$ cat src/rtl/uart_tx_param_pkg.sv
// Shared types, LCR field positions and parity helpers for the parameterised UART transmitter.
// Imported by uart_tx_param (top) and uart_tx_fifo_param.
package uart_tx_param_pkg;

   typedef enum logic [2:0] {
      IDLE,
      START,
      DATA,
      PARITY,
      STOP1,
      STOP2
   } tx_state_t;

   localparam logic [2:0] PAR_ODD  = 3'b001;
   localparam logic [2:0] PAR_EVEN = 3'b011;
   localparam logic [2:0] PAR_ONE  = 3'b101;
   localparam logic [2:0] PAR_ZERO = 3'b111;

   localparam int LCR_WLS_LSB = 0;
   localparam int LCR_WLS_MSB = 1;
   localparam int LCR_STB     = 2;
   localparam int LCR_PAR_LSB = 3;
   localparam int LCR_PAR_MSB = 5;
   localparam int LCR_BRK     = 6;

   // Word-length code 0..3 selects 5..8 data bits.
   function automatic logic [7:0] word_mask(input logic [1:0] wls);
      case (wls)
         2'b00:   return 8'h1F;
         2'b01:   return 8'h3F;
         2'b10:   return 8'h7F;
         default: return 8'hFF;
      endcase
   endfunction

   // The data argument must already have its unused upper bits cleared.
   function automatic logic calc_parity(input logic [2:0] mode, input logic [7:0] data);
      case (mode)
         PAR_ODD:  return ~^data;
         PAR_EVEN: return ^data;
         PAR_ONE:  return 1'b1;
         default:  return 1'b0;
      endcase
   endfunction

   function automatic logic parity_en(input logic [2:0] mode);
      return (mode == PAR_ODD) || (mode == PAR_EVEN) || (mode == PAR_ONE) || (mode == PAR_ZERO);
   endfunction

endpackage

$ cat src/rtl/uart_tx_fifo_param.sv
// Byte FIFO feeding the UART transmitter: show-ahead read data, single-cycle pop,
// overflow pulse when a push is dropped. FIFO_DEPTH must be a power of two.
module uart_tx_fifo_param #(
   parameter int FIFO_DEPTH = 16,
   parameter int CNT_W      = $clog2(FIFO_DEPTH) + 1
) (
   input  logic             clk,
   input  logic             rst_n,
   input  logic             push,
   input  logic             pop,
   input  logic [7:0]       wdata,
   output logic [7:0]       rdata,
   output logic             empty,
   output logic             full,
   output logic [CNT_W-1:0] count,
   output logic             overflow
);

   localparam int AW = $clog2(FIFO_DEPTH);

   logic [7:0]    mem [FIFO_DEPTH];
   logic [AW-1:0] wr_ptr;
   logic [AW-1:0] rd_ptr;
   logic          do_push;
   logic          do_pop;

   assign empty   = (count == '0);
   assign full    = (count == CNT_W'(FIFO_DEPTH));
   assign do_pop  = pop && !empty;
   // A pop in the same cycle frees a slot, so a push at full still lands.
   assign do_push = push && (!full || do_pop);
   assign rdata   = mem[rd_ptr];

   // NOTE: the storage array has no reset; only pointers and count define validity,
   // which keeps the array mappable to plain RAM/flops without a reset tree.
   always_ff @(posedge clk) begin
      if (do_push) mem[wr_ptr] <= wdata;
   end

   // NOTE: clocked state is always assigned with <= so every flop samples pre-edge values.
   always_ff @(posedge clk or negedge rst_n) begin
      if (!rst_n) begin
         wr_ptr   <= '0;
         rd_ptr   <= '0;
         count    <= '0;
         overflow <= 1'b0;
      end else begin
         overflow <= push && full && !do_pop;
         if (do_push) wr_ptr <= wr_ptr + AW'(1);
         if (do_pop)  rd_ptr <= rd_ptr + AW'(1);
         case ({do_push, do_pop})
            2'b10:   count <= count + CNT_W'(1);
            2'b01:   count <= count - CNT_W'(1);
            default: count <= count;
         endcase
      end
   end

endmodule

$ cat src/rtl/uart_tx_param.sv
// Parameterised UART transmitter: oversampled bit timing, 5..8 data bits, optional parity,
// 1/2 stop bits, break, TX FIFO. Define UART_TX_CTS_EN to gate frame starts on cts_n.
module uart_tx_param
   import uart_tx_param_pkg::*;
#(
   parameter int OVERSAMPLE = 16,
   parameter int FIFO_DEPTH = 16,
   parameter int CNT_W      = $clog2(FIFO_DEPTH) + 1
) (
   input  logic             PCLK,
   input  logic             PRESETn,
   input  logic [7:0]       PWDATA,
   input  logic             tx_fifo_push,
   input  logic [7:0]       LCR,
   input  logic             enable,
   input  logic             cts_n,
   output logic             tx_fifo_empty,
   output logic             tx_fifo_full,
   output logic [CNT_W-1:0] tx_fifo_count,
   output logic             tx_overflow,
   output logic             tx_done,
   output logic             busy,
   output logic             TXD
);

   localparam int                TICK_W    = $clog2(OVERSAMPLE);
   localparam logic [TICK_W-1:0] TICK_LAST = TICK_W'(OVERSAMPLE - 1);

   tx_state_t         state;
   logic [TICK_W-1:0] tick_cnt;
   logic [2:0]        bit_idx;
   logic [7:0]        shift_buf;
   logic [5:0]        lcr_q;
   logic              par_q;
   logic              line_q;
   logic              brk_q;
   logic [7:0]        fifo_rdata;
   logic              cts_ok;
   logic              start_fire;
   logic              next_ready;
   logic              last_tick;
   logic              lcr_unused;

`ifdef UART_TX_CTS_EN
   assign cts_ok = !cts_n;
`else
   logic cts_unused;
   assign cts_ok     = 1'b1;
   assign cts_unused = cts_n;
`endif

   assign lcr_unused = LCR[7];
   assign next_ready = !tx_fifo_empty && !LCR[LCR_BRK] && cts_ok;
   assign start_fire = (state == IDLE) && enable && next_ready;
   assign last_tick  = enable && (tick_cnt == TICK_LAST);

   // Break overrides the FSM line level one edge after LCR[6] changes.
   assign TXD = line_q && !brk_q;

   uart_tx_fifo_param #(
      .FIFO_DEPTH(FIFO_DEPTH),
      .CNT_W     (CNT_W)
   ) u_fifo (
      .clk     (PCLK),
      .rst_n   (PRESETn),
      .push    (tx_fifo_push),
      .pop     (start_fire),
      .wdata   (PWDATA),
      .rdata   (fifo_rdata),
      .empty   (tx_fifo_empty),
      .full    (tx_fifo_full),
      .count   (tx_fifo_count),
      .overflow(tx_overflow)
   );

   always_ff @(posedge PCLK or negedge PRESETn) begin
      if (!PRESETn) begin
         state     <= IDLE;
         tick_cnt  <= '0;
         bit_idx   <= '0;
         shift_buf <= '0;
         lcr_q     <= '0;
         par_q     <= 1'b0;
         line_q    <= 1'b1;
         brk_q     <= 1'b0;
         busy      <= 1'b0;
         tx_done   <= 1'b0;
      end else begin
         brk_q   <= LCR[LCR_BRK];
         tx_done <= 1'b0;
         if (state != IDLE && enable) tick_cnt <= last_tick ? '0 : tick_cnt + TICK_W'(1);

         unique case (state)
            IDLE: begin
               if (start_fire) begin
                  state     <= START;
                  shift_buf <= fifo_rdata;
                  lcr_q     <= LCR[5:0];
                  par_q     <= calc_parity(LCR[LCR_PAR_MSB:LCR_PAR_LSB],
                                           fifo_rdata & word_mask(LCR[LCR_WLS_MSB:LCR_WLS_LSB]));
                  bit_idx   <= '0;
                  line_q    <= 1'b0;
                  busy      <= 1'b1;
               end else begin
                  busy <= 1'b0;
               end
            end
            START: begin
               if (last_tick) begin
                  state  <= DATA;
                  line_q <= shift_buf[0];
               end
            end
            DATA: begin
               if (last_tick) begin
                  // Last data index is word length - 1, i.e. {1, wls}.
                  if (bit_idx == {1'b1, lcr_q[LCR_WLS_MSB:LCR_WLS_LSB]}) begin
                     if (parity_en(lcr_q[LCR_PAR_MSB:LCR_PAR_LSB])) begin
                        state  <= PARITY;
                        line_q <= par_q;
                     end else begin
                        state  <= STOP1;
                        line_q <= 1'b1;
                     end
                  end else begin
                     bit_idx   <= bit_idx + 3'd1;
                     shift_buf <= shift_buf >> 1;
                     line_q    <= shift_buf[1];
                  end
               end
            end
            PARITY: begin
               if (last_tick) begin
                  state  <= STOP1;
                  line_q <= 1'b1;
               end
            end
            STOP1: begin
               if (last_tick) begin
                  line_q <= 1'b1;
                  if (lcr_q[LCR_STB]) begin
                     state <= STOP2;
                  end else begin
                     state   <= IDLE;
                     tx_done <= 1'b1;
                     busy    <= next_ready;
                  end
               end
            end
            STOP2: begin
               if (last_tick) begin
                  state   <= IDLE;
                  line_q  <= 1'b1;
                  tx_done <= 1'b1;
                  busy    <= next_ready;
               end
            end
            default: begin
               state  <= IDLE;
               line_q <= 1'b1;
               busy   <= 1'b0;
            end
         endcase
      end
   end

endmodule
$ cat config.mk
export PLATFORM = asap7
export DESIGN_NAME = uart_tx_param
export DESIGN_NICKNAME = d
export VERILOG_FILES = /design/src/rtl/uart_tx_param_pkg.sv /design/src/rtl/uart_tx_fifo_param.sv /design/src/rtl/uart_tx_param.sv
export SDC_FILE = /design/constraint.sdc
export NUM_CORES = 1
export LEC_CHECK = 0
export BUFFER_PORTS_ARGS = -buffer_cell BUFx2_ASAP7_75t_R
export CAP_MARGIN = 5
export CORE_MARGIN = 1
export CORE_UTILIZATION = 35
export CORNER = BC
export CTS_CLUSTER_DIAMETER = 50
export CTS_CLUSTER_SIZE = 20
export DETAILED_ROUTE_END_ITERATION = 10
export PLACE_DENSITY = 0.48
export SKIP_LAST_GASP = 1
export SLEW_MARGIN = 20
export SYNTH_ARGS = -nofsm -noshare
export SYNTH_HDL_FRONTEND = slang
export SYNTH_SLANG_ARGS = --single-unit
export TNS_END_PERCENT = 100
$ cat constraint.sdc
# times in ps, capacitances in fF
create_clock -name PCLK -period 600 [get_ports PCLK]
set_clock_uncertainty 20 [all_clocks]
set_input_delay 150 -clock PCLK [delete_from_list [all_inputs] [get_ports PCLK]]
set_output_delay 150 -clock PCLK [all_outputs]
set_load 2 [all_outputs]
==> impl_metrics.xml, run 1 <==
<?xml version="1.0" encoding="UTF-8"?>
<metrics>
  <group name="run_status">
    <metric name="run_status" unit="">finished, final reports clean</metric>
  </group>
  <group name="critical_path">
    <metric name="rr_endpoint" unit="">par_q</metric>
    <metric name="rr_startpoint" unit="">u_fifo.rd_ptr[0]</metric>
    <metric name="setup.reg_to_reg.worst_slack" unit="ps">175</metric>
    <metric name="crit_required" unit="ps">637</metric>
    <metric name="endpoint_kind" unit="">register</metric>
    <metric name="crit_fanout" unit="">74</metric>
    <metric name="reg2reg_depth" unit="">11</metric>
    <metric name="cp_startpoint_kind" unit="">register</metric>
    <metric name="worst-setup-path-type" unit="">reg2reg</metric>
    <metric name="critPathArrivalTime" unit="ps">462</metric>
  </group>
  <group name="floorplan">
    <metric name="area_of_the_die" unit="um^2">418</metric>
    <metric name="dieHeight" unit="um">20.4</metric>
    <metric name="initial_utilization" unit="%">35.2</metric>
    <metric name="core" unit="um^2">338</metric>
    <metric name="die_w" unit="um">20.4</metric>
    <metric name="ioPinCount" unit="">32</metric>
    <metric name="rows" unit="">68</metric>
  </group>
  <group name="routing">
    <metric name="drt.antenna.violating_nets" unit="">0</metric>
    <metric name="route.vias.total" unit="">7480</metric>
    <metric name="final_wirelength" unit="um">2370</metric>
    <metric name="drt_pre_antenna_iters" unit="">2</metric>
    <metric name="iteration_0_drc_count_of_the_detailed_router" unit="">134</metric>
    <metric name="vias_per_cell" unit="">6.88</metric>
    <metric name="routed_wire_length_per_instance" unit="um">2.18</metric>
    <metric name="drc_markers" unit="">0</metric>
  </group>
  <group name="cts">
    <metric name="clk_transition_reported_paths" unit="ps">13</metric>
    <metric name="clkSinkCount" unit="">169</metric>
    <metric name="post_cts.resized_instances" unit="">0</metric>
    <metric name="cts-buffers-inserted" unit="">17</metric>
    <metric name="buffer_type_at_the_clock_tree_root" unit="">BUFx4_ASAP7_75t_R</metric>
    <metric name="cts_tree" unit="">done</metric>
    <metric name="clock_insertion_delay_at_the_later_pin_of_the_skew_report" unit="ps">65</metric>
    <metric name="postCtsSetupRepairBufs" unit="">0</metric>
    <metric name="max-clock-path-buffers" unit="">2</metric>
    <metric name="htree_levels" unit="">4</metric>
    <metric name="cts_hold_repair.buffers" unit="">0</metric>
  </group>
  <group name="pwr">
    <metric name="comb_power_share" unit="%">45.2</metric>
    <metric name="net-switching-power" unit="uW">936</metric>
    <metric name="report.power.total" unit="mW">2.72</metric>
    <metric name="share_seq_of_total_power" unit="%">37.3</metric>
    <metric name="sw_frac_of_total" unit="%">34.4</metric>
    <metric name="internal_power" unit="mW">1.78</metric>
    <metric name="ir_worst_vdd" unit="V">0.00462</metric>
    <metric name="power_frac_clock" unit="%">17.5</metric>
    <metric name="pwr_density_cell" unit="nW/um^2">21100</metric>
    <metric name="power_leakage" unit="nW">72.7</metric>
  </group>
  <group name="yosys">
    <metric name="synth_top_area_share" unit="%">31.4</metric>
    <metric name="synth_area_per_cell" unit="um^2">0.131</metric>
    <metric name="synthesized_area_fraction_occupied_by_and_or_nand_nor_cells" unit="%">22.3</metric>
    <metric name="yosys_most_used_dff" unit="">DFFHQNx1_ASAP7_75t_R</metric>
    <metric name="post-synth-top-area-cell" unit="">DFFHQNx1_ASAP7_75t_R</metric>
    <metric name="yosys.area_share.adder" unit="%">0.343</metric>
    <metric name="netlist_area_pre_place" unit="um^2">119</metric>
    <metric name="yosys_register_bits" unit="">169</metric>
    <metric name="synth.lib_cells_used.distinct" unit="">37</metric>
    <metric name="synth_area_leaders" unit="">DFFHQNx1_ASAP7_75t_R (31%), DFFASRHQNx1_ASAP7_75t_R (13%), AO21x1_ASAP7_75t_R (11%), NOR2x1_ASAP7_75t_R (10%), OA211x2_ASAP7_75t_R (6.5%)</metric>
    <metric name="largest_family_of_logic_cells_by_synthesized_area" unit="">simple AND/OR/NAND/NOR gates</metric>
    <metric name="syn_inst" unit="">908</metric>
    <metric name="synth_warnings" unit="">1</metric>
    <metric name="post_synth_xor_area_fraction" unit="%">2.89</metric>
    <metric name="synth_seq_area_share" unit="%">44.4</metric>
    <metric name="synth-compound-area-share" unit="%">22.1</metric>
    <metric name="async_flop_share" unit="%">24.3</metric>
  </group>
  <group name="global_routing">
    <metric name="grt_util_all_layers" unit="%">7.12</metric>
    <metric name="via_count_of_the_first_global_routing_pass" unit="">6941</metric>
    <metric name="grt_overflow" unit="">0</metric>
    <metric name="grt_pass1_wl" unit="um">3650</metric>
    <metric name="pin_count_of_the_biggest_net_entering_global_routing" unit="">75</metric>
  </group>
  <group name="sta">
    <metric name="layout_setup_ws" unit="ps">175</metric>
    <metric name="slew_headroom" unit="%">52.8</metric>
    <metric name="period_needed" unit="ps">425</metric>
    <metric name="max_freq" unit="MHz">2350</metric>
    <metric name="report.final.slew_viol_count" unit="">0</metric>
    <metric name="timing_worst_slew_pin_value" unit="ps">151</metric>
    <metric name="finalHoldViolations" unit="">0</metric>
    <metric name="finalSetupViolations" unit="">0</metric>
    <metric name="tns" unit="ps">0</metric>
    <metric name="rsz0062_at_grt" unit="">no</metric>
    <metric name="final_worst_path_cycle_share" unit="%">70.8</metric>
  </group>
  <group name="run">
    <metric name="cap_viol_max_count" unit="">0</metric>
  </group>
  <group name="cells_and_area">
    <metric name="area_growth_syn_to_layout" unit="%">8.40</metric>
    <metric name="layout_commonest_cell" unit="">AO21x1_ASAP7_75t_R</metric>
    <metric name="most-common-layout-cells" unit="">AO21x1_ASAP7_75t_R (152), NOR2x1_ASAP7_75t_R (138), DFFHQNx1_ASAP7_75t_R (128)</metric>
    <metric name="drive_gt1_share" unit="%">21.4</metric>
    <metric name="fillerInstances" unit="">1706</metric>
    <metric name="num_antenna_cells" unit="">0</metric>
    <metric name="fin_nets" unit="">962</metric>
  </group>
  <group name="worst_hold_path">
    <metric name="min-delay-path-class" unit="">reg2reg</metric>
    <metric name="min_path_cells" unit="">1</metric>
    <metric name="timing.hold.worst_endpoint" unit="">line_q</metric>
    <metric name="hold_path_startpoint" unit="">line_q</metric>
  </group>
  <group name="placement">
    <metric name="buffer_ports.inserted" unit="">29</metric>
    <metric name="routability_cong" unit="">0.547</metric>
    <metric name="dp_worst_setup_slack" unit="ps">155</metric>
    <metric name="dp_hpwl" unit="um">1490</metric>
  </group>
</metrics>
logic make-up (layout without fill, tap and decap cells):
logic type                 Yosys count  in the layout
buffers and inverters              159            163
and+or+nand+nor                    297            297
DFF                                169            169
xor gates and xnor gates            21             21
adders and majority gates            2              2
other                                1             41
AOI/OAI and AO/OA                  259            259
worst max-delay path, stage by stage (launching register included):
cell and delay, ps:
DFFASRHQNx1_ASAP7_75t_R 43, BUFx6f_ASAP7_75t_R 31, INVx1_ASAP7_75t_R 67, OA211x2_ASAP7_75t_R 56, OA33x2_ASAP7_75t_R 35, AND2x4_ASAP7_75t_R 20, XNOR2x1_ASAP7_75t_R 14, OR3x1_ASAP7_75t_R 20
OA211x2_ASAP7_75t_R 28, XNOR2x1_ASAP7_75t_R 19, OR3x1_ASAP7_75t_R 21, AO32x1_ASAP7_75t_R 21
power by group through the flow:
stage	clock (mW)	combinational, mW	sequential (mW)
5_1_grt	0.494	1.30	1.03
3_5_place_dp	0	1.23	1.03
3_3_place_gp	0	1.23	1.03
2_1_floorplan	0	1.18	0.981
6_report	0.476	1.23	1.01
4_1_cts	0.483	1.24	1.02
registers in the layout, indices dropped and copies added (netlist names):
name / cells
par_q: 1
tx_done: 1
u_fifo.wr_ptr: 4
brk_q: 1
lcr_q: 4
bit_idx: 3
shift_buf: 8
line_q: 1
state: 3
u_fifo.count: 5
u_fifo.mem: 128
tick_cnt: 4
u_fifo.overflow: 1
u_fifo.rd_ptr: 4
busy: 1
layer usage:
| metal | GRT usage [%] | routed length, um | part of all wire (%) |
|---|---|---|---|
| M6 | 0 | 0 | 0 |
| M3 | 14.5 | 1160 | 49 |
| M7 | 0 | 0 | 0 |
| M2 | 16.9 | 1090 | 46 |
| M5 | 1.54 | 34 | 1.4 |
| M4 | 1.77 | 87 | 3.7 |
how the worst max path moves through the flow:
stage,slack (ps),from,depth (start not counted),endpoint
2_1_floorplan,223,enable,11,u_fifo.count[3]
3_3_place_gp,156,enable,10,u_fifo.mem[4][3]
3_5_place_dp,155,enable,10,u_fifo.mem[4][3]
4_1_cts,173,u_fifo.rd_ptr[0],11,par_q
5_1_grt,157,u_fifo.rd_ptr[0],11,par_q
6_report,175,u_fifo.rd_ptr[0],11,par_q
synthesized netlist by cell type, types with 3 or more instances:
| library cell | count |
|---|---|
| OA211x2_ASAP7_75t_R | 66 |
| BUFx6f_ASAP7_75t_R | 3 |
| NAND2x1_ASAP7_75t_R | 73 |
| XOR2x2_ASAP7_75t_R | 5 |
| OR2x2_ASAP7_75t_R | 5 |
| OR3x1_ASAP7_75t_R | 23 |
| AND2x2_ASAP7_75t_R | 27 |
| XNOR2x2_ASAP7_75t_R | 11 |
| BUFx2_ASAP7_75t_R | 37 |
| OA222x2_ASAP7_75t_R | 3 |
| DFFASRHQNx1_ASAP7_75t_R | 41 |
| XNOR2x1_ASAP7_75t_R | 5 |
| OAI22x1_ASAP7_75t_R | 6 |
| DFFHQNx1_ASAP7_75t_R | 128 |
| BUFx3_ASAP7_75t_R | 16 |
| NOR2x1_ASAP7_75t_R | 138 |
| OAI21x1_ASAP7_75t_R | 5 |
| OA21x2_ASAP7_75t_R | 9 |
| INVx1_ASAP7_75t_R | 99 |
| AO21x1_ASAP7_75t_R | 152 |
| OA33x2_ASAP7_75t_R | 9 |
| AOI21x1_ASAP7_75t_R | 5 |
| AND3x1_ASAP7_75t_R | 21 |
through the flow:
step	util (%)	cell area, um^2	hold WS [ps]	cells
3_5_place_dp	36.1	122	20.2	1056
2_1_floorplan	-	121	18.1	948
4_1_cts	38.2	129	20.4	1088
6_report	38.2	129	19.7	1088
3_3_place_gp	36.1	122	20.3	1056
5_1_grt	38.2	129	21.9	1088
area by class of cell:
| class | instances | area [um^2] | area share [%] |
|---|---|---|---|
| Multi-Input combinational cell | 579 | 56.7 | 43.9 |
| Sequential cell | 169 | 52.9 | 41.0 |
| Clock buffer | 26 | 6.05 | 4.69 |
| Inverter | 100 | 4.39 | 3.40 |
| Tap cell | 136 | 3.97 | 3.07 |
| Timing Repair Buffer | 31 | 2.41 | 1.86 |
| Tie cell | 41 | 1.79 | 1.39 |
| Clock inverter | 6 | 0.860 | 0.667 |
Power figures use the tool's default switching activity.
==> inputs of run 2 (changes only) <==
--- a/config.mk
+++ b/config.mk
@@ -13,7 +13,7 @@
 export CTS_CLUSTER_DIAMETER = 50
 export CTS_CLUSTER_SIZE = 20
 export DETAILED_ROUTE_END_ITERATION = 10
-export PLACE_DENSITY = 0.48
+export PLACE_DENSITY = 0.5
 export SKIP_LAST_GASP = 1
 export SLEW_MARGIN = 20
 export SYNTH_ARGS = -nofsm -noshare
==> constraint.sdc (replaced) <==
# times in ps, capacitances in fF
create_clock -name PCLK -period 364 [get_ports PCLK]
set_clock_uncertainty 20 [all_clocks]
set_input_delay 91 -clock PCLK [delete_from_list [all_inputs] [get_ports PCLK]]
set_output_delay 91 -clock PCLK [all_outputs]
set_load 2 [all_outputs]
==> run 2 against run 1 <==
Register-to-register slack got worse by 150 ps; sequential power up 61%; clock power up 33%; die area unchanged; sequential share of layout area is 0.20 points lower; fmax increased by 24%; combinational power rose by 71%; flip-flop and latch count is the same; first-iteration DRC count rose by 48%; critical endpoint unchanged.
==> impl_metrics.xml, run 2 (synthesis results as in run 1) <==
<?xml version="1.0" encoding="UTF-8"?>
<metrics>
  <group name="cells_and_area">
    <metric name="area_growth_syn_to_layout" unit="%">8.93</metric>
    <metric name="most-common-layout-cells" unit="">AO21x1_ASAP7_75t_R (152), NOR2x1_ASAP7_75t_R (138), DFFHQNx1_ASAP7_75t_R (128)</metric>
    <metric name="drive_gt1_share" unit="%">23.0</metric>
    <metric name="layout_top_registers" unit="">u_fifo.mem x128, shift_buf x8, u_fifo.count x5</metric>
    <metric name="layout_commonest_cell" unit="">AO21x1_ASAP7_75t_R</metric>
    <metric name="largest_register_ffs" unit="">128</metric>
    <metric name="post_route_cell_area" unit="um^2">130</metric>
    <metric name="num_antenna_cells" unit="">0</metric>
    <metric name="fin_nets" unit="">982</metric>
    <metric name="postLayoutCoreUtil" unit="%">38.3</metric>
    <metric name="fillerInstances" unit="">1685</metric>
    <metric name="largest_register" unit="">u_fifo.mem</metric>
  </group>
  <group name="sta">
    <metric name="report.final.slew_viol_count" unit="">0</metric>
    <metric name="slew_headroom" unit="%">56.7</metric>
    <metric name="timing_worst_slew_pin_value" unit="ps">139</metric>
    <metric name="final_worst_path_cycle_share" unit="%">94.1</metric>
    <metric name="max_freq" unit="MHz">2920</metric>
    <metric name="finalHoldViolations" unit="">0</metric>
    <metric name="rsz0062_at_grt" unit="">no</metric>
    <metric name="tns" unit="ps">0</metric>
    <metric name="period_needed" unit="ps">343</metric>
    <metric name="finalSetupViolations" unit="">0</metric>
  </group>
  <group name="critical_path">
    <metric name="crit_fanout" unit="">25</metric>
    <metric name="cp_startpoint_kind" unit="">register</metric>
    <metric name="endpoint_kind" unit="">register</metric>
    <metric name="worst-setup-path-type" unit="">reg2reg</metric>
    <metric name="critical_path.top_delay_family" unit="">compound AO/OA/AOI/OAI gates</metric>
    <metric name="rr_endpoint" unit="">par_q</metric>
    <metric name="critPathArrivalTime" unit="ps">380</metric>
    <metric name="critPathBufInv" unit="">2</metric>
    <metric name="timing.critical_path.depth" unit="">12</metric>
    <metric name="rr_startpoint" unit="">u_fifo.rd_ptr[1]</metric>
    <metric name="setup.reg_to_reg.worst_slack" unit="ps">21</metric>
    <metric name="max_stage_delay" unit="ps">42</metric>
    <metric name="reg2reg_depth" unit="">12</metric>
    <metric name="crit_required" unit="ps">402</metric>
    <metric name="critical_path.cell_chain" unit="">BUFx6f, BUFx3, NAND2x1, OA211x2, OA33x2, AND2x4, XNOR2x1, OR3x1, OA211x2, XNOR2x1, OR3x1, AO32x1</metric>
    <metric name="critPathSlowestCell" unit="">DFFASRHQNx1_ASAP7_75t_R</metric>
  </group>
  <group name="placement">
    <metric name="dp_hpwl" unit="um">1510</metric>
    <metric name="buffer_ports.inserted" unit="">29</metric>
    <metric name="placement.cell_area" unit="um^2">124</metric>
    <metric name="routability_cong" unit="">0.545</metric>
  </group>
  <group name="floorplan">
    <metric name="initial_utilization" unit="%">35.2</metric>
    <metric name="core" unit="um^2">338</metric>
    <metric name="ioPinCount" unit="">32</metric>
    <metric name="rows" unit="">68</metric>
    <metric name="die_w" unit="um">20.4</metric>
    <metric name="area_of_the_die" unit="um^2">418</metric>
    <metric name="dieHeight" unit="um">20.4</metric>
  </group>
  <group name="run">
    <metric name="cap_viol_max_count" unit="">0</metric>
  </group>
  <group name="cts">
    <metric name="post_cts.resized_instances" unit="">0</metric>
    <metric name="clkSinkCount" unit="">169</metric>
    <metric name="cts_tree" unit="">done</metric>
    <metric name="postCtsSetupRepairBufs" unit="">0</metric>
    <metric name="clock_insertion_delay_at_the_later_pin_of_the_skew_report" unit="ps">65</metric>
    <metric name="clk_transition_reported_paths" unit="ps">15</metric>
    <metric name="cts-buffers-inserted" unit="">17</metric>
    <metric name="buffer_type_at_the_clock_tree_root" unit="">BUFx4_ASAP7_75t_R</metric>
    <metric name="htree_levels" unit="">4</metric>
    <metric name="max-clock-path-buffers" unit="">2</metric>
    <metric name="cts_hold_repair.buffers" unit="">0</metric>
  </group>
  <group name="global_routing">
    <metric name="grt_pass1_wl" unit="um">3600</metric>
    <metric name="pin_count_of_the_biggest_net_entering_global_routing" unit="">42</metric>
    <metric name="grt_util_all_layers" unit="%">7.05</metric>
    <metric name="grt_overflow" unit="">0</metric>
    <metric name="via_count_of_the_first_global_routing_pass" unit="">6801</metric>
  </group>
  <group name="routing">
    <metric name="drc_markers" unit="">0</metric>
    <metric name="drt_pre_antenna_iters" unit="">4</metric>
    <metric name="final_wirelength" unit="um">2340</metric>
    <metric name="vias_per_cell" unit="">6.87</metric>
    <metric name="routed_wire_length_per_instance" unit="um">2.11</metric>
    <metric name="drt.antenna.violating_nets" unit="">0</metric>
    <metric name="route.vias.total" unit="">7602</metric>
    <metric name="iteration_0_drc_count_of_the_detailed_router" unit="">198</metric>
  </group>
  <group name="pwr">
    <metric name="pwr_density_cell" unit="nW/um^2">33700</metric>
    <metric name="ir_worst_vdd" unit="V">0.00806</metric>
    <metric name="power_leakage" unit="nW">72.9</metric>
  </group>
  <group name="worst_hold_path">
    <metric name="min-delay-path-class" unit="">in2reg</metric>
    <metric name="timing.hold.worst_endpoint" unit="">brk_q</metric>
    <metric name="min_path_cells" unit="">1</metric>
    <metric name="hold_path_startpoint" unit="">LCR[6]</metric>
  </group>
  <group name="run_status">
    <metric name="run_status" unit="">finished, final reports clean</metric>
  </group>
</metrics>
## run 2: changes by cell type in the layout (fill, tap and decap cells not counted)
| cell | previous run | this run |
|---|---|---|
| INVx4_ASAP7_75t_R | 0 | 1 |
| BUFx4f_ASAP7_75t_R | 1 | 2 |
| BUFx3_ASAP7_75t_R | 0 | 16 |
| BUFx24_ASAP7_75t_R | 5 | 1 |
| BUFx12_ASAP7_75t_R | 1 | 0 |
| INVx5_ASAP7_75t_R | 2 | 3 |
| CKINVDCx5p33_ASAP7_75t_R | 0 | 1 |
| BUFx2_ASAP7_75t_R | 31 | 30 |
| BUFx6f_ASAP7_75t_R | 2 | 6 |
| INVx3_ASAP7_75t_R | 1 | 2 |
## run 2: metrics by stage
step           hold slack, ps  power [mW]  setup WS, ps  std cells
2_1_floorplan            18.1        3.56          45.7        948
3_3_place_gp             19.9        3.76          18.3       1076
3_5_place_dp             20.1        3.76          19.4       1076
4_1_cts                  2.96        4.39          22.9       1107
6_report                 5.99        4.37          21.5       1107
5_1_grt                  1.84        4.53          15.3       1107
## run 2: metal layers
layer	GRT usage [%]	vias up	wire [um]
M7	0	-	0
M6	0	0	0
M5	1.65	2	33
M4	1.72	30	101
M3	14.2	190	1140
M2	16.8	4327	1070
M1	-	3053	-
## run 2: how the worst max path moves through the flow
stage                             end  slack [ps]              from
global route                    par_q          15  u_fifo.rd_ptr[1]
global placement    u_fifo.mem[15][3]          18            enable
detailed placement  u_fifo.mem[15][1]          19            enable
floorplan             u_fifo.count[3]          46            enable
finish                          par_q          21  u_fifo.rd_ptr[1]
CTS                             par_q          23  u_fifo.rd_ptr[1]
## run 2: where the power goes
group          internal (mW)  switching (mW)
logic                   1.14           0.958
clock network          0.334           0.300
registers               1.34           0.295
total                   2.81            1.55
## run 2: cell type report
class                   instances  area [um^2]  share of cell area [%]
well taps                     136         3.97                    3.06
flip-flops and latches        169         52.9                    40.8
clock inverters                10         1.44                    1.11
repair buffers                 51         4.39                    3.39
tie cells                      41         1.79                    1.38
clock buffers                  21         4.11                    3.17
inverters                     100         4.39                    3.39
multi-input cells             579         56.7                    43.7
==> inputs of run 3 (changes only) <==
--- a/config.mk
+++ b/config.mk
@@ -13,6 +13,7 @@
 export CTS_CLUSTER_DIAMETER = 50
 export CTS_CLUSTER_SIZE = 20
 export DETAILED_ROUTE_END_ITERATION = 10
+export MAX_ROUTING_LAYER = M5
 export PLACE_DENSITY = 0.5
 export SKIP_LAST_GASP = 1
 export SLEW_MARGIN = 20
==> run 3 against run 2 <==
Global-route usage rose by 2.2 points; fmax down 0.15%; critical path depth is 1 lower; flip-flop and latch count stayed put; cell count did not move; final area is 0.19% lower; core utilization decreased by 0.073 points; critical path type unchanged; largest cell class unchanged.
==> impl_metrics.xml, run 3 (synthesis results as in run 1) <==
<?xml version="1.0" encoding="UTF-8"?>
<metrics>
  <group name="critical_path">
    <metric name="worst-setup-path-type" unit="">reg2reg</metric>
    <metric name="critical_path.cell_chain" unit="">BUFx6f, INVx1, OA211x2, OR3x1, NAND3x2, XNOR2x1, AO21x1, OA211x2, XNOR2x1, OR3x1, AO32x1</metric>
    <metric name="cp_startpoint_kind" unit="">register</metric>
    <metric name="endpoint_kind" unit="">register</metric>
    <metric name="critPathSlowestCell" unit="">DFFASRHQNx1_ASAP7_75t_R</metric>
    <metric name="critPathArrivalTime" unit="ps">380</metric>
    <metric name="crit_fanout" unit="">26</metric>
    <metric name="crit_required" unit="ps">401</metric>
    <metric name="critPathBufInv" unit="">2</metric>
    <metric name="critical_path.top_delay_family" unit="">compound AO/OA/AOI/OAI gates</metric>
    <metric name="max_stage_delay" unit="ps">43</metric>
  </group>
  <group name="sta">
    <metric name="final_worst_path_cycle_share" unit="%">94.2</metric>
    <metric name="report.final.slew_viol_count" unit="">0</metric>
    <metric name="period_needed" unit="ps">343</metric>
    <metric name="timing_worst_slew_pin_value" unit="ps">140</metric>
    <metric name="max_freq" unit="MHz">2910</metric>
    <metric name="finalSetupViolations" unit="">0</metric>
    <metric name="slew_headroom" unit="%">56.3</metric>
    <metric name="finalHoldViolations" unit="">0</metric>
    <metric name="rsz0062_at_grt" unit="">no</metric>
    <metric name="tns" unit="ps">0</metric>
  </group>
  <group name="cells_and_area">
    <metric name="most-common-layout-cells" unit="">AO21x1_ASAP7_75t_R (152), NOR2x1_ASAP7_75t_R (138), DFFHQNx1_ASAP7_75t_R (128)</metric>
    <metric name="largest_register_ffs" unit="">128</metric>
    <metric name="drive_gt1_share" unit="%">23.0</metric>
    <metric name="num_antenna_cells" unit="">0</metric>
    <metric name="layout_top_registers" unit="">u_fifo.mem x128, shift_buf x8, u_fifo.count x5</metric>
    <metric name="fin_nets" unit="">982</metric>
    <metric name="ff_latch_area" unit="um^2">52.9</metric>
    <metric name="multiInputGateArea" unit="um^2">56.7</metric>
    <metric name="layout_commonest_cell" unit="">AO21x1_ASAP7_75t_R</metric>
    <metric name="area_growth_syn_to_layout" unit="%">8.72</metric>
    <metric name="post_route_cell_area" unit="um^2">129</metric>
    <metric name="fillerInstances" unit="">1739</metric>
    <metric name="largest_register" unit="">u_fifo.mem</metric>
  </group>
  <group name="worst_hold_path">
    <metric name="min-delay-path-class" unit="">in2reg</metric>
  </group>
  <group name="global_routing">
    <metric name="grt_util_all_layers" unit="%">9.20</metric>
    <metric name="grt_pass1_wl" unit="um">3630</metric>
    <metric name="pin_count_of_the_biggest_net_entering_global_routing" unit="">42</metric>
    <metric name="grt_overflow" unit="">0</metric>
    <metric name="via_count_of_the_first_global_routing_pass" unit="">6881</metric>
  </group>
  <group name="routing">
    <metric name="vias_per_cell" unit="">6.79</metric>
    <metric name="drt.antenna.violating_nets" unit="">0</metric>
    <metric name="highest-signal-layer" unit="">M5</metric>
    <metric name="m4_length" unit="um">87</metric>
    <metric name="wirelength_m2" unit="um">1070</metric>
    <metric name="final_wirelength" unit="um">2340</metric>
    <metric name="route.vias.total" unit="">7513</metric>
    <metric name="drc_markers" unit="">0</metric>
    <metric name="detailroute.wirelength.m3" unit="um">1160</metric>
    <metric name="routed_wire_length_per_instance" unit="um">2.12</metric>
    <metric name="iteration_0_drc_count_of_the_detailed_router" unit="">223</metric>
    <metric name="drt_pre_antenna_iters" unit="">3</metric>
  </group>
  <group name="placement">
    <metric name="routability_cong" unit="">0.591</metric>
    <metric name="buffer_ports.inserted" unit="">29</metric>
    <metric name="placement.cell_area" unit="um^2">124</metric>
    <metric name="dp_hpwl" unit="um">1530</metric>
  </group>
  <group name="cts">
    <metric name="max-clock-path-buffers" unit="">2</metric>
    <metric name="cts-buffers-inserted" unit="">17</metric>
    <metric name="clkSinkCount" unit="">169</metric>
    <metric name="post_cts.resized_instances" unit="">0</metric>
    <metric name="cts_hold_repair.buffers" unit="">0</metric>
    <metric name="buffer_type_at_the_clock_tree_root" unit="">BUFx4_ASAP7_75t_R</metric>
    <metric name="clock_insertion_delay_at_the_later_pin_of_the_skew_report" unit="ps">66</metric>
    <metric name="cts_tree" unit="">done</metric>
    <metric name="htree_levels" unit="">4</metric>
    <metric name="clk_transition_reported_paths" unit="ps">14</metric>
    <metric name="postCtsSetupRepairBufs" unit="">0</metric>
  </group>
  <group name="run_status">
    <metric name="run_status" unit="">finished, final reports clean</metric>
  </group>
  <group name="floorplan">
    <metric name="core" unit="um^2">338</metric>
    <metric name="die_w" unit="um">20.4</metric>
    <metric name="area_of_the_die" unit="um^2">418</metric>
    <metric name="initial_utilization" unit="%">35.2</metric>
    <metric name="ioPinCount" unit="">32</metric>
    <metric name="rows" unit="">68</metric>
    <metric name="dieHeight" unit="um">20.4</metric>
  </group>
  <group name="run">
    <metric name="cap_viol_max_count" unit="">0</metric>
  </group>
  <group name="pwr">
    <metric name="ir_worst_vdd" unit="V">0.00896</metric>
    <metric name="power_leakage" unit="nW">73.0</metric>
    <metric name="pwr_density_cell" unit="nW/um^2">33700</metric>
    <metric name="report.power.total" unit="mW">4.36</metric>
  </group>
</metrics>
-- run 3: worst paths after layout --
kind,start,endpoint,depth (start not counted),slack (ps)
min reg2reg,line_q,line_q,1,20
min in group asynchronous,PRESETn,tx_done,1,32
max in group asynchronous,PRESETn,line_q,1,239
min,LCR[6],brk_q,1,8
max reg2reg,u_fifo.rd_ptr[1],par_q,11,21
max,u_fifo.rd_ptr[1],par_q,11,21
-- run 3: worst reg2reg max path, stage by stage, from the launching register on --
cell,delay [ps]
DFFASRHQNx1_ASAP7_75t_R,43
BUFx6f_ASAP7_75t_R,20
INVx1_ASAP7_75t_R,44
OA211x2_ASAP7_75t_R,43
OR3x1_ASAP7_75t_R,28
NAND3x2_ASAP7_75t_R,23
XNOR2x1_ASAP7_75t_R,10
AO21x1_ASAP7_75t_R,15
OA211x2_ASAP7_75t_R,29
XNOR2x1_ASAP7_75t_R,19
OR3x1_ASAP7_75t_R,21
AO32x1_ASAP7_75t_R,21
-- run 3: final cells by class --
class / count / area share, %
multi-input combinational: 579 / 43.8
sequential: 169 / 40.9
timing repair buffer: 51 / 3.44
inverter: 100 / 3.39
clock buffer: 22 / 3.29
tap: 136 / 3.06
tie: 41 / 1.39
clock inverter: 9 / 0.766
-- run 3: power by group --
group,switching (mW),internal [mW]
Sequential,0.297,1.34
Combinational,0.955,1.14
Clock,0.282,0.341
-- run 3: per-layer routing --
layer  vias to the layer above  global-route usage (%)
M1                        3052                       -
M2                        4264                    16.9
M3                         159                    14.3
M4                          38                    1.70
M5                           0                    1.48
M6                           0                       -
M7                           -                       -
-- run 3: through the flow --
step,hold slack (ps),setup slack (ps),cells,utilization (%)
2_1_floorplan,18.1,45.7,948,-
3_3_place_gp,19.8,18.4,1076,36.7
3_5_place_dp,19.9,17.5,1076,36.7
4_1_cts,5.36,20.6,1107,38.3
5_1_grt,4.21,10.1,1107,38.3
6_report,8.45,20.9,1107,38.3
